===== config.mk =====
export PLATFORM = ihp-sg13g2
export DESIGN_NAME = data_mem_ctrl_flat
export DESIGN_NICKNAME = d
export VERILOG_FILES = /design/src/rtl/data_mem_ctrl_if.sv /design/src/rtl/data_mem_ctrl.sv /design/src/flat_wrapper.sv
export SDC_FILE = /design/constraint.sdc
export NUM_CORES = 2
export LEC_CHECK = 0
export BUFFER_PORTS_ARGS = -buffer_cell sg13g2_buf_2
export CORE_UTILIZATION = 62
export DETAILED_ROUTE_END_ITERATION = 16
export PLACE_DENSITY_LB_ADDON = 0.12
export SLEW_MARGIN = 20
export SYNTH_ARGS = -nofsm -noshare
export SYNTH_HDL_FRONTEND = slang
export SYNTH_SLANG_ARGS = --single-unit

===== constraint.sdc =====
create_clock -name Clock -period 1.7 [get_ports Clock]
set_input_delay 0.17 -clock Clock [delete_from_list [all_inputs] [get_ports Clock]]
set_output_delay 0.17 -clock Clock [all_outputs]
set_load 0.05 [all_outputs]

===== src/rtl/data_mem_ctrl_if.sv =====
// Processor-side data request/response bundle for data_mem_ctrl.
interface data_mem_ctrl_if #(
  parameter int unsigned WORD_SIZE = 16
);
  logic [WORD_SIZE-1:0] DataAddr;
  logic [WORD_SIZE-1:0] DataOut;
  logic                 ReadData;
  logic                 WriteData;
  logic [WORD_SIZE-1:0] DataIn;
  logic                 DataDone;
  logic                 Busy;
  logic                 ProtoErr;

  modport master (
    output DataAddr, DataOut, ReadData, WriteData,
    input  DataIn, DataDone, Busy, ProtoErr
  );

  modport slave (
    input  DataAddr, DataOut, ReadData, WriteData,
    output DataIn, DataDone, Busy, ProtoErr
  );
endinterface


===== src/rtl/data_mem_ctrl.sv =====
// Data-memory controller: services single-cycle load/store requests against an internal RAM
// with programmable latency. Optional one-entry last-read hit path under DMEM_LAST_HIT_EN.
module data_mem_ctrl #(
  parameter int unsigned WORD_SIZE     = 16,
  parameter int unsigned ADDR_BITS     = 8,
  parameter int unsigned READ_LATENCY  = 2,
  parameter int unsigned WRITE_LATENCY = 1
) (
  input  logic            Clock,
  input  logic            Reset,
  data_mem_ctrl_if.slave  bus
);
  localparam int unsigned DEPTH   = 2 ** ADDR_BITS;
  localparam int unsigned MAX_LAT = (READ_LATENCY > WRITE_LATENCY) ? READ_LATENCY : WRITE_LATENCY;
  localparam int unsigned CNT_W   = (MAX_LAT > 1) ? $clog2(MAX_LAT) : 1;

  typedef enum logic [1:0] {IDLE, BUSY, RESP} state_t;

  state_t               state_q, state_d;
  logic [CNT_W-1:0]     cnt_q, cnt_d;
  logic [ADDR_BITS-1:0] addr_q, addr_d, req_addr;
  logic [WORD_SIZE-1:0] data_q, data_d, din_q, din_d, hit_rdata;
  logic                 wr_q, wr_d, err_q, err_d, done_q, busy_q;
  logic                 req, hit, mem_we, rd_done;
  logic                 unused_addr;
  logic [WORD_SIZE-1:0] mem [DEPTH];

  assign req_addr    = bus.DataAddr[ADDR_BITS-1:0];
  assign req         = bus.ReadData | bus.WriteData;
  assign unused_addr = ^bus.DataAddr;

`ifdef DMEM_LAST_HIT_EN
  logic                 hit_valid_q, hit_valid_d;
  logic [ADDR_BITS-1:0] hit_tag_q, hit_tag_d;
  logic [WORD_SIZE-1:0] hit_data_q, hit_data_d;

  assign hit       = bus.ReadData & ~bus.WriteData & hit_valid_q & (hit_tag_q == req_addr);
  assign hit_rdata = hit_data_q;

  // Entry follows completed reads; writes to the cached word keep it coherent.
  always_comb begin
    hit_valid_d = hit_valid_q;
    hit_tag_d   = hit_tag_q;
    hit_data_d  = hit_data_q;
    if (rd_done) begin
      hit_valid_d = 1'b1;
      hit_tag_d   = addr_q;
      hit_data_d  = mem[addr_q];
    end
    if (mem_we && (hit_tag_q == addr_q)) hit_data_d = data_q;
  end

  always_ff @(posedge Clock) begin
    if (Reset) begin
      hit_valid_q <= 1'b0;
      hit_tag_q   <= '0;
      hit_data_q  <= '0;
    end else begin
      hit_valid_q <= hit_valid_d;
      hit_tag_q   <= hit_tag_d;
      hit_data_q  <= hit_data_d;
    end
  end
`else
  assign hit       = 1'b0;
  assign hit_rdata = '0;
`endif

  // Next-state and datapath decisions.
  always_comb begin
    state_d = state_q;
    cnt_d   = cnt_q;
    addr_d  = addr_q;
    data_d  = data_q;
    wr_d    = wr_q;
    err_d   = err_q;
    din_d   = '0;
    mem_we  = 1'b0;
    rd_done = 1'b0;
    unique case (state_q)
      IDLE, RESP: begin
        if (req) begin
          addr_d = req_addr;
          data_d = bus.DataOut;
          wr_d   = bus.WriteData;
          if (bus.ReadData && bus.WriteData) err_d = 1'b1;
          if (hit) begin
            state_d = RESP;
            din_d   = hit_rdata;
          end else begin
            state_d = BUSY;
            cnt_d   = bus.WriteData ? CNT_W'(WRITE_LATENCY - 1) : CNT_W'(READ_LATENCY - 1);
          end
        end else begin
          state_d = IDLE;
        end
      end
      BUSY: begin
        // A stalled processor re-presents its request; only a changed address is an error.
        if (req && (req_addr != addr_q)) err_d = 1'b1;
        if (cnt_q == '0) begin
          state_d = RESP;
          if (wr_q) begin
            mem_we = 1'b1;
          end else begin
            rd_done = 1'b1;
            din_d   = mem[addr_q];
          end
        end else begin
          cnt_d = cnt_q - CNT_W'(1);
        end
      end
      default: state_d = IDLE;
    endcase
  end

  always_ff @(posedge Clock) begin
    if (Reset) begin
      state_q <= IDLE;
      cnt_q   <= '0;
      addr_q  <= '0;
      data_q  <= '0;
      wr_q    <= 1'b0;
      err_q   <= 1'b0;
      din_q   <= '0;
      done_q  <= 1'b1;
      busy_q  <= 1'b0;
    end else begin
      state_q <= state_d;
      cnt_q   <= cnt_d;
      addr_q  <= addr_d;
      data_q  <= data_d;
      wr_q    <= wr_d;
      err_q   <= err_d;
      din_q   <= din_d;
      done_q  <= (state_d != BUSY);
      busy_q  <= (state_d == BUSY);
    end
  end

  // RAM has no reset; a write completing under reset is dropped.
  always_ff @(posedge Clock) begin
    if (mem_we && !Reset) mem[addr_q] <= data_q;
  end

  assign bus.DataIn   = din_q;
  assign bus.DataDone = done_q;
  assign bus.Busy     = busy_q;
  assign bus.ProtoErr = err_q;
endmodule


===== src/flat_wrapper.sv =====
// flat-port wrapper written by rule: the top's interface ports become plain ports
module data_mem_ctrl_flat 
#(
  parameter int unsigned WORD_SIZE     = 16,
  parameter int unsigned ADDR_BITS     = 8,
  parameter int unsigned READ_LATENCY  = 2,
  parameter int unsigned WRITE_LATENCY = 1
)
  (Clock, Reset, bus_DataAddr, bus_DataOut, bus_ReadData, bus_WriteData, bus_DataIn, bus_DataDone, bus_Busy, bus_ProtoErr);
  data_mem_ctrl_if #(.WORD_SIZE(WORD_SIZE)) bus_i ();
  input  logic Clock;
  input  logic Reset;
  input wire logic [$bits(bus_i.DataAddr)-1:0] bus_DataAddr;
  input wire logic [$bits(bus_i.DataOut)-1:0] bus_DataOut;
  input wire logic [$bits(bus_i.ReadData)-1:0] bus_ReadData;
  input wire logic [$bits(bus_i.WriteData)-1:0] bus_WriteData;
  output wire logic [$bits(bus_i.DataIn)-1:0] bus_DataIn;
  output wire logic [$bits(bus_i.DataDone)-1:0] bus_DataDone;
  output wire logic [$bits(bus_i.Busy)-1:0] bus_Busy;
  output wire logic [$bits(bus_i.ProtoErr)-1:0] bus_ProtoErr;
  assign bus_i.DataAddr = bus_DataAddr;
  assign bus_i.DataOut = bus_DataOut;
  assign bus_i.ReadData = bus_ReadData;
  assign bus_i.WriteData = bus_WriteData;
  assign bus_DataIn = bus_i.DataIn;
  assign bus_DataDone = bus_i.DataDone;
  assign bus_Busy = bus_i.Busy;
  assign bus_ProtoErr = bus_i.ProtoErr;
  data_mem_ctrl #(.WORD_SIZE(WORD_SIZE), .ADDR_BITS(ADDR_BITS), .READ_LATENCY(READ_LATENCY), .WRITE_LATENCY(WRITE_LATENCY)) u_core (.Clock(Clock), .Reset(Reset), .bus(bus_i));
endmodule

* Yosys cells after proc, flatten, opt, wreduce, memory -nomap -nowiden
Memory sizes are Yosys's and may differ from the RTL's. A register that Yosys moved wholly into a read port is not among the register bits.
Index checks and enable logic that the tools add are counted.
** Cells by class
- $mul :: 0
- Bitwise logic cells :: 2
- Eq/ne operators :: 8
- Divide/modulo/power cells :: 0
- Mux-type cells :: 16
- Reduce and logical (&&, ||, !) cells :: 11
- $add $sub $neg :: 1
- Shift-type cells :: 0
- Magnitude comparators :: 0
** Operators by type and width (number)
- two-way mux 1 bit :: 12
- inequality test 2 x 1 -> 1 bit, second input constant :: 4
- inequality test 8 bit :: 1
- == test 2 x 1 -> 1 bit, second input constant :: 2
- case mux 1 bit (2 select lines) :: 2
- case mux 2 bit (2 select lines) :: 1
- AND reduction 2 bit :: 2
- AND reduction 4 bit :: 1
- OR reduction 4 bit :: 1
- logical AND 1 bit :: 3
- == test 2 bit, second input constant :: 1
- zero test 2 bit :: 1
- two-way mux 2 bit :: 1
- nonzero test 2 bit :: 1
- OR reduction 2 bit :: 1
- zero test 1 bit :: 1
- NOT 1 bit :: 1
- OR 1 bit :: 1
- subtractor 1 bit, second input constant :: 1
** Storage, ports and cells
- Bits in writable memories :: 4096
- ROM bits :: 0
- Logic and storage cells :: 47
- Bits of input ports :: 36
- Latch bits :: 0
- Memories :: 1
- Register bits :: 31
** Memories
- u_core.mem :: depth 256, bits a word 16, read ports 1, clocked after Yosys merged registers in 1, write ports 1, line data_mem_ctrl.sv:26 : logic [WORD_SIZE-1:0] mem [DEPTH];

* Longest topological paths before layout
- Word-level depth :: 6
- Depth in mapped cells :: 13
- Mapped depth without buffers :: 8

* Worst setup path after synthesis
No wires, ideal clock.
- Kind :: register to register
- Start :: reg u_core.state_q[0]
- End :: mem u_core.mem[104][5]
- Slack :: 43 ps
- Path buffers :: 7
- Clock period less this slack :: 1657 ps
- Library setup time :: 123 ps
- Data arrival time :: 1534 ps
- Stages on the path, launching flop included :: 14
- Cells stage by stage :: dfrbpq_1 buf_16 nand2b_2 nor3_2 and2_2 buf_16 buf_16 nand2_2 buf_8 buf_16 nor2_2 buf_8 buf_16 mux2_2
** Between the ends
- Word-level cells in the longest chain between the ends :: 5
** RTL lines
- from (decl) :: line data_mem_ctrl.sv:19 : state_t state_q, state_d;
- from (signal assigned) :: line data_mem_ctrl.sv:129 : state_q <= state_d;
- == test 2 x 1 -> 1 bit
- two-way mux 1 bit :: line data_mem_ctrl.sv:80 : unique case (state_q)
- logical AND 1 bit :: line data_mem_ctrl.sv:143 : if (mem_we && !Reset) mem[addr_q] <= data_q;
- two-way mux 1 bit :: line data_mem_ctrl.sv:143
- two-way mux 1 bit (implied by the code) :: line data_mem_ctrl.sv:143
- to (decl) :: line data_mem_ctrl.sv:26
Every way passes these cells.

==> impl.org <==
** Status
- The run finished, with violations left.
- Violated checks :: max-fanout violations, negative setup slack

** Placed design
- Routability-driven placement finished with a final weighted congestion of 0.6280.
- The wire-length estimate of the detail-placed layout is 727700 microns.
- OpenSTA, run right after detailed placement, puts the worst setup slack at -1.125 ns.
- Count of input and output buffers :: 46

** Global routing
- Total Routing Usage GR :: 0.1809
- Sum of overflow across all layers after global routing :: 0
- Initial antenna violation count :: 17
- Maximum number of pins on one net before global-route repair :: 17
- The first global-routing pass estimated 1279000 microns of wire.
- The number of global-route vias before repair is 134009.

** STA
- Least-Margin Pin Slew :: 0.6624 ns
- Pins over their fanout limit :: 5
- Relative slew slack :: 0.7358
- Final count of pins violating max slew :: 0
- Worst hold-check slack :: 0.2161 ns
- On the final layout, the worst clock skew is 0.02163 ns.
- Final Hold Vio Count :: 0
- RSZ-0062 raised after global routing :: true
- For this run, the top clock speed supported by timing is 415.9 MHz.
- Final min period :: 2.404 ns
- Count of final setup violators :: 4092
- After layout, the worst setup slack is -0.7043 ns.
- Final clock period utilization by the worst path :: 1.414

** Floorplanning
- Core region area :: 584200 sq um
- Chip width :: 800.7 microns
- Initial core utilization :: 0.6222
- Total I/O pin count :: 55
- The flow inserted 0 tap cells.
- The floorplan has 202 rows.
- Overall die area :: 641100 sq um
- The floorplan step set the die height to 800.7 microns.

** Synth
- Count of mapped cells out of synthesis :: 12521
- For this run, the register share of the synthesized area comes to 0.5583.
- Summed over all instances, the cell type with the most area after synthesis is sg13g2_dfrbpq_1.
- Ranked by total cell area, the synthesized netlist is headed by sg13g2_dfrbpq_1 56%, sg13g2_mux2_1 21%, sg13g2_mux4_1 11%.
- Primary flip-flop cell chosen by synthesis mapping :: sg13g2_dfrbpq_1
- After synthesis, the most frequently instantiated cells are 4142 x sg13g2_dfrbpq_1, 4129 x sg13g2_mux2_1, 1003 x sg13g2_mux4_1.
- Count of state elements after synthesis :: 4142
- The mapped netlist covers 363500 sq um.
- Yosys Warn Count :: 1
- Avg Synthesized Cell Area :: 29.03 sq um
- Unique masters post-synth :: 40
- Top-count cell post-synth :: sg13g2_dfrbpq_1
- Of the post-synthesis cell area, the dominant cell type holds 0.5583.

** Routing
- In this run the remaining antenna-violating nets after routing total 0.
- Wire length on Metal2 :: 452100 microns
- First-iteration detailed-routing DRC count :: 10416
- For this block, the via count after detailed routing is 129675.
- In the routed layout, each cell is associated on average with a via count of 6.619.
- Final wirelength :: 932800 microns
- Wire length on Metal4 :: 63330 microns
- For this run, design rule violations remaining after detail routing come to 0.
- After detailed routing, the average wire length per cell comes to 47.62 microns.
- The first detailed-routing pass took 7 iterations.
- Metal3 wire length :: 405900 microns

** Clock network
- Clock-pin slew was measured on the worst setup and hold paths at 0.03 ns.
- The H-tree was split into 7 levels.
- In this run, CTS created clock tree buffers numbering 715.
- TritonCTS built the clock tree.
- CTS sink count :: 4142
- The cell sitting at the root of the clock tree is a sg13g2_buf_16.
- Source-to-sink clock delay at the later pin of the worst-skew pair :: 0.57 ns
- Buffer depth of the longest clock path :: 5

** Pwr
- Sw Pwr :: 38.23 mW
- Final total power :: 238.9 mW
- For this design the ratio of total power to cell area is 526.8 nW/um^2.
- Maximum vdd drop :: 9.996 mV
- In this run the static leakage power is 12430 nW.
- Fraction of power spent switching nets :: 0.1600
- Part of the total power dissipated in combinational logic :: 0.057
- The internal power of the cells totals 200.7 mW.
- Of the total power, the clock network draws 0.388.
- The share of total power dissipated in sequential elements is 0.555.

** Setup path
- In this run the worst path has a maximum fanout of 8.
- For the worst setup path, the data arrival time is 2.85 ns.
- Critical R2R Capture :: u_core.bus.DataIn[13]$_SDFF_PP0_
- Tracing the worst setup path back leads to its startpoint at u_core.addr_q[1]$_SDFFE_PP0P_.
- STA classifies the critical path startpoint as a register.
- Worst Setup Path Type :: reg -> reg
- Reg-to-reg setup timing slack :: -0.70 ns
- Data required time of the critical path :: 2.14 ns
- Last element of the critical path :: u_core.bus.DataIn[13]$_SDFF_PP0_
- The worst register-to-register path begins at u_core.addr_q[1]$_SDFFE_PP0P_.
- Cell count of the worst reg-to-reg path :: 13
- The worst setup path is captured at a register.

** Finish
- Area overhead of the layout relative to synthesis :: 24.78%
- Fraction of layout instances using a drive strength above 1 :: 0.1714
- Filler cell count :: 19855
- Final net count :: 19604

** Hold path
- The tightest min-delay check is of the in -> reg type.

** Flow run
- Across the run, the number of max-cap violations was 0.
layout make-up:
| type | count | area (sq um) | area share |
|---|---|---|---|
| flip-flops and latches | 4142 | 202900 | 0.4474 |
| tie cells | 4142 | 30060 | 0.06628 |
| clock buffers | 721 | 32700 | 0.07211 |
| inverters | 11 | 96.16 | 0.0002120 |
| clock inverters | 1 | 7.258 | 0.00001600 |
| repair buffers | 3693 | 56480 | 0.1245 |
| diodes | 17 | 92.53 | 0.0002040 |
| multi-input cells | 6863 | 131200 | 0.2893 |
cell usage in the layout, fill, tap and decap left out, drive strengths merged, types with 43 or more instances in the layout:
cell type | synthesis | routed
buf | 1504 | 4367
mux2 | 4226 | 4226
tiehi | 1 | 4142
dfrbpq | 4142 | 4142
mux4 | 1003 | 1003
nor2 | 317 | 317
a22oi | 240 | 240
nand2 | 190 | 190
o21ai | 168 | 168
nand3 | 154 | 154
nand2b | 147 | 147
a21oi | 143 | 143
a221oi | 61 | 61
dlygate4sd3 | 0 | 47
nand4 | 44 | 44
and2 | 43 | 43
worst min-delay path by stage:
stage / from / to / slack, ns / cells after the start
floorplan: u_core.cnt_q$_SDFFE_PP0P_ / u_core.state_q[1]$_SDFF_PP0_ / 0.27 / 1
global placement: u_core.mem[122][1]$_DFFE_PP_ / u_core.mem[122][1]$_DFFE_PP_ / 0.31 / 1
detailed placement: u_core.mem[195][8]$_DFFE_PP_ / u_core.mem[195][8]$_DFFE_PP_ / 0.31 / 1
CTS: bus_DataOut[15] / u_core.data_q[15]$_SDFFE_PP0P_ / 0.01 / 4
global route: bus_DataOut[15] / u_core.data_q[15]$_SDFFE_PP0P_ / 0.002 / 4
finish: bus_DataAddr[6] / u_core.addr_q[6]$_SDFFE_PP0P_ / 0.22 / 4
power groups by stage:
stage	registers, mW	logic, mW	clock network [mW]
after global routing	132	14.3	95.7
after CTS	133	12.9	92.1
final	133	13.7	92.7
after global placement	134	12.2	0
after detailed placement	134	12.4	0
after floorplan	133	7.96	0
logic make-up (layout without fill, tap and decap cells):
group,after synthesis,count (layout),share of synthesized area
AO/OA/AOI/OAI,625,625,0.01782
AND/OR/NAND/NOR,1001,1001,0.02473
other,1,4159,0.00001997
buffers and inverters,1515,4426,0.08227
flip-flops,4142,4142,0.5583
multiplexers,5229,5229,0.3166
XOR/XNOR,8,8,0.0003195
metal layers:
metal / track usage / vias up / part of all wire
Metal1: - / 60571 / -
Metal2: 0.4183 / 63445 / 0.48
Metal3: 0.2881 / 5344 / 0.44
Metal4: 0.02270 / 315 / 0.068
Metal5: 0.006430 / - / 0.012
worst max-delay path: stages (launching register included):
cell and delay, ns:
sg13g2_dfrbpq_2 0.22, sg13g2_buf_16 0.10, sg13g2_buf_2 0.11, sg13g2_buf_8 0.09, sg13g2_buf_8 0.10, sg13g2_mux4_1 0.29
sg13g2_nand2_1 0.11, sg13g2_buf_4 0.12, sg13g2_nand3_1 0.11, sg13g2_a221oi_1 0.41, sg13g2_nand4_1 0.26, sg13g2_buf_4 0.13
sg13g2_nor4_2 0.16, sg13g2_nor2_1 0.07
registers in the layout (all words and copies together), names as in the netlist:
register and count:
u_core.addr_q 8, u_core.bus.DataDone 1, u_core.bus.DataIn 16, u_core.bus.ProtoErr 1, u_core.cnt_q 1, u_core.data_q 16, u_core.mem 4096, u_core.state_q 2
u_core.wr_q 1
repair_timing:
item                       4_1_cts  5_1_grt
setup endpoints to repair     4114     4114
pin swaps                      101      129
resized for setup              340      275
hold buffers                    47        0
setup buffers                   72      108
hold endpoints to repair        32        0
metrics by stage:
stage	instance area (sq um)	util	setup TNS [ns]	instances
after CTS	450500	0.7711	-951.13	19476
after global placement	414000	0.7086	-1827.60	18636
after floorplan	393500	-	0	16662
after detailed placement	414000	0.7086	-1847.12	18639
after global routing	453500	0.7762	-1180.50	19574
final	453600	0.7764	-758.92	19590
Power figures use the tool's default switching activity.
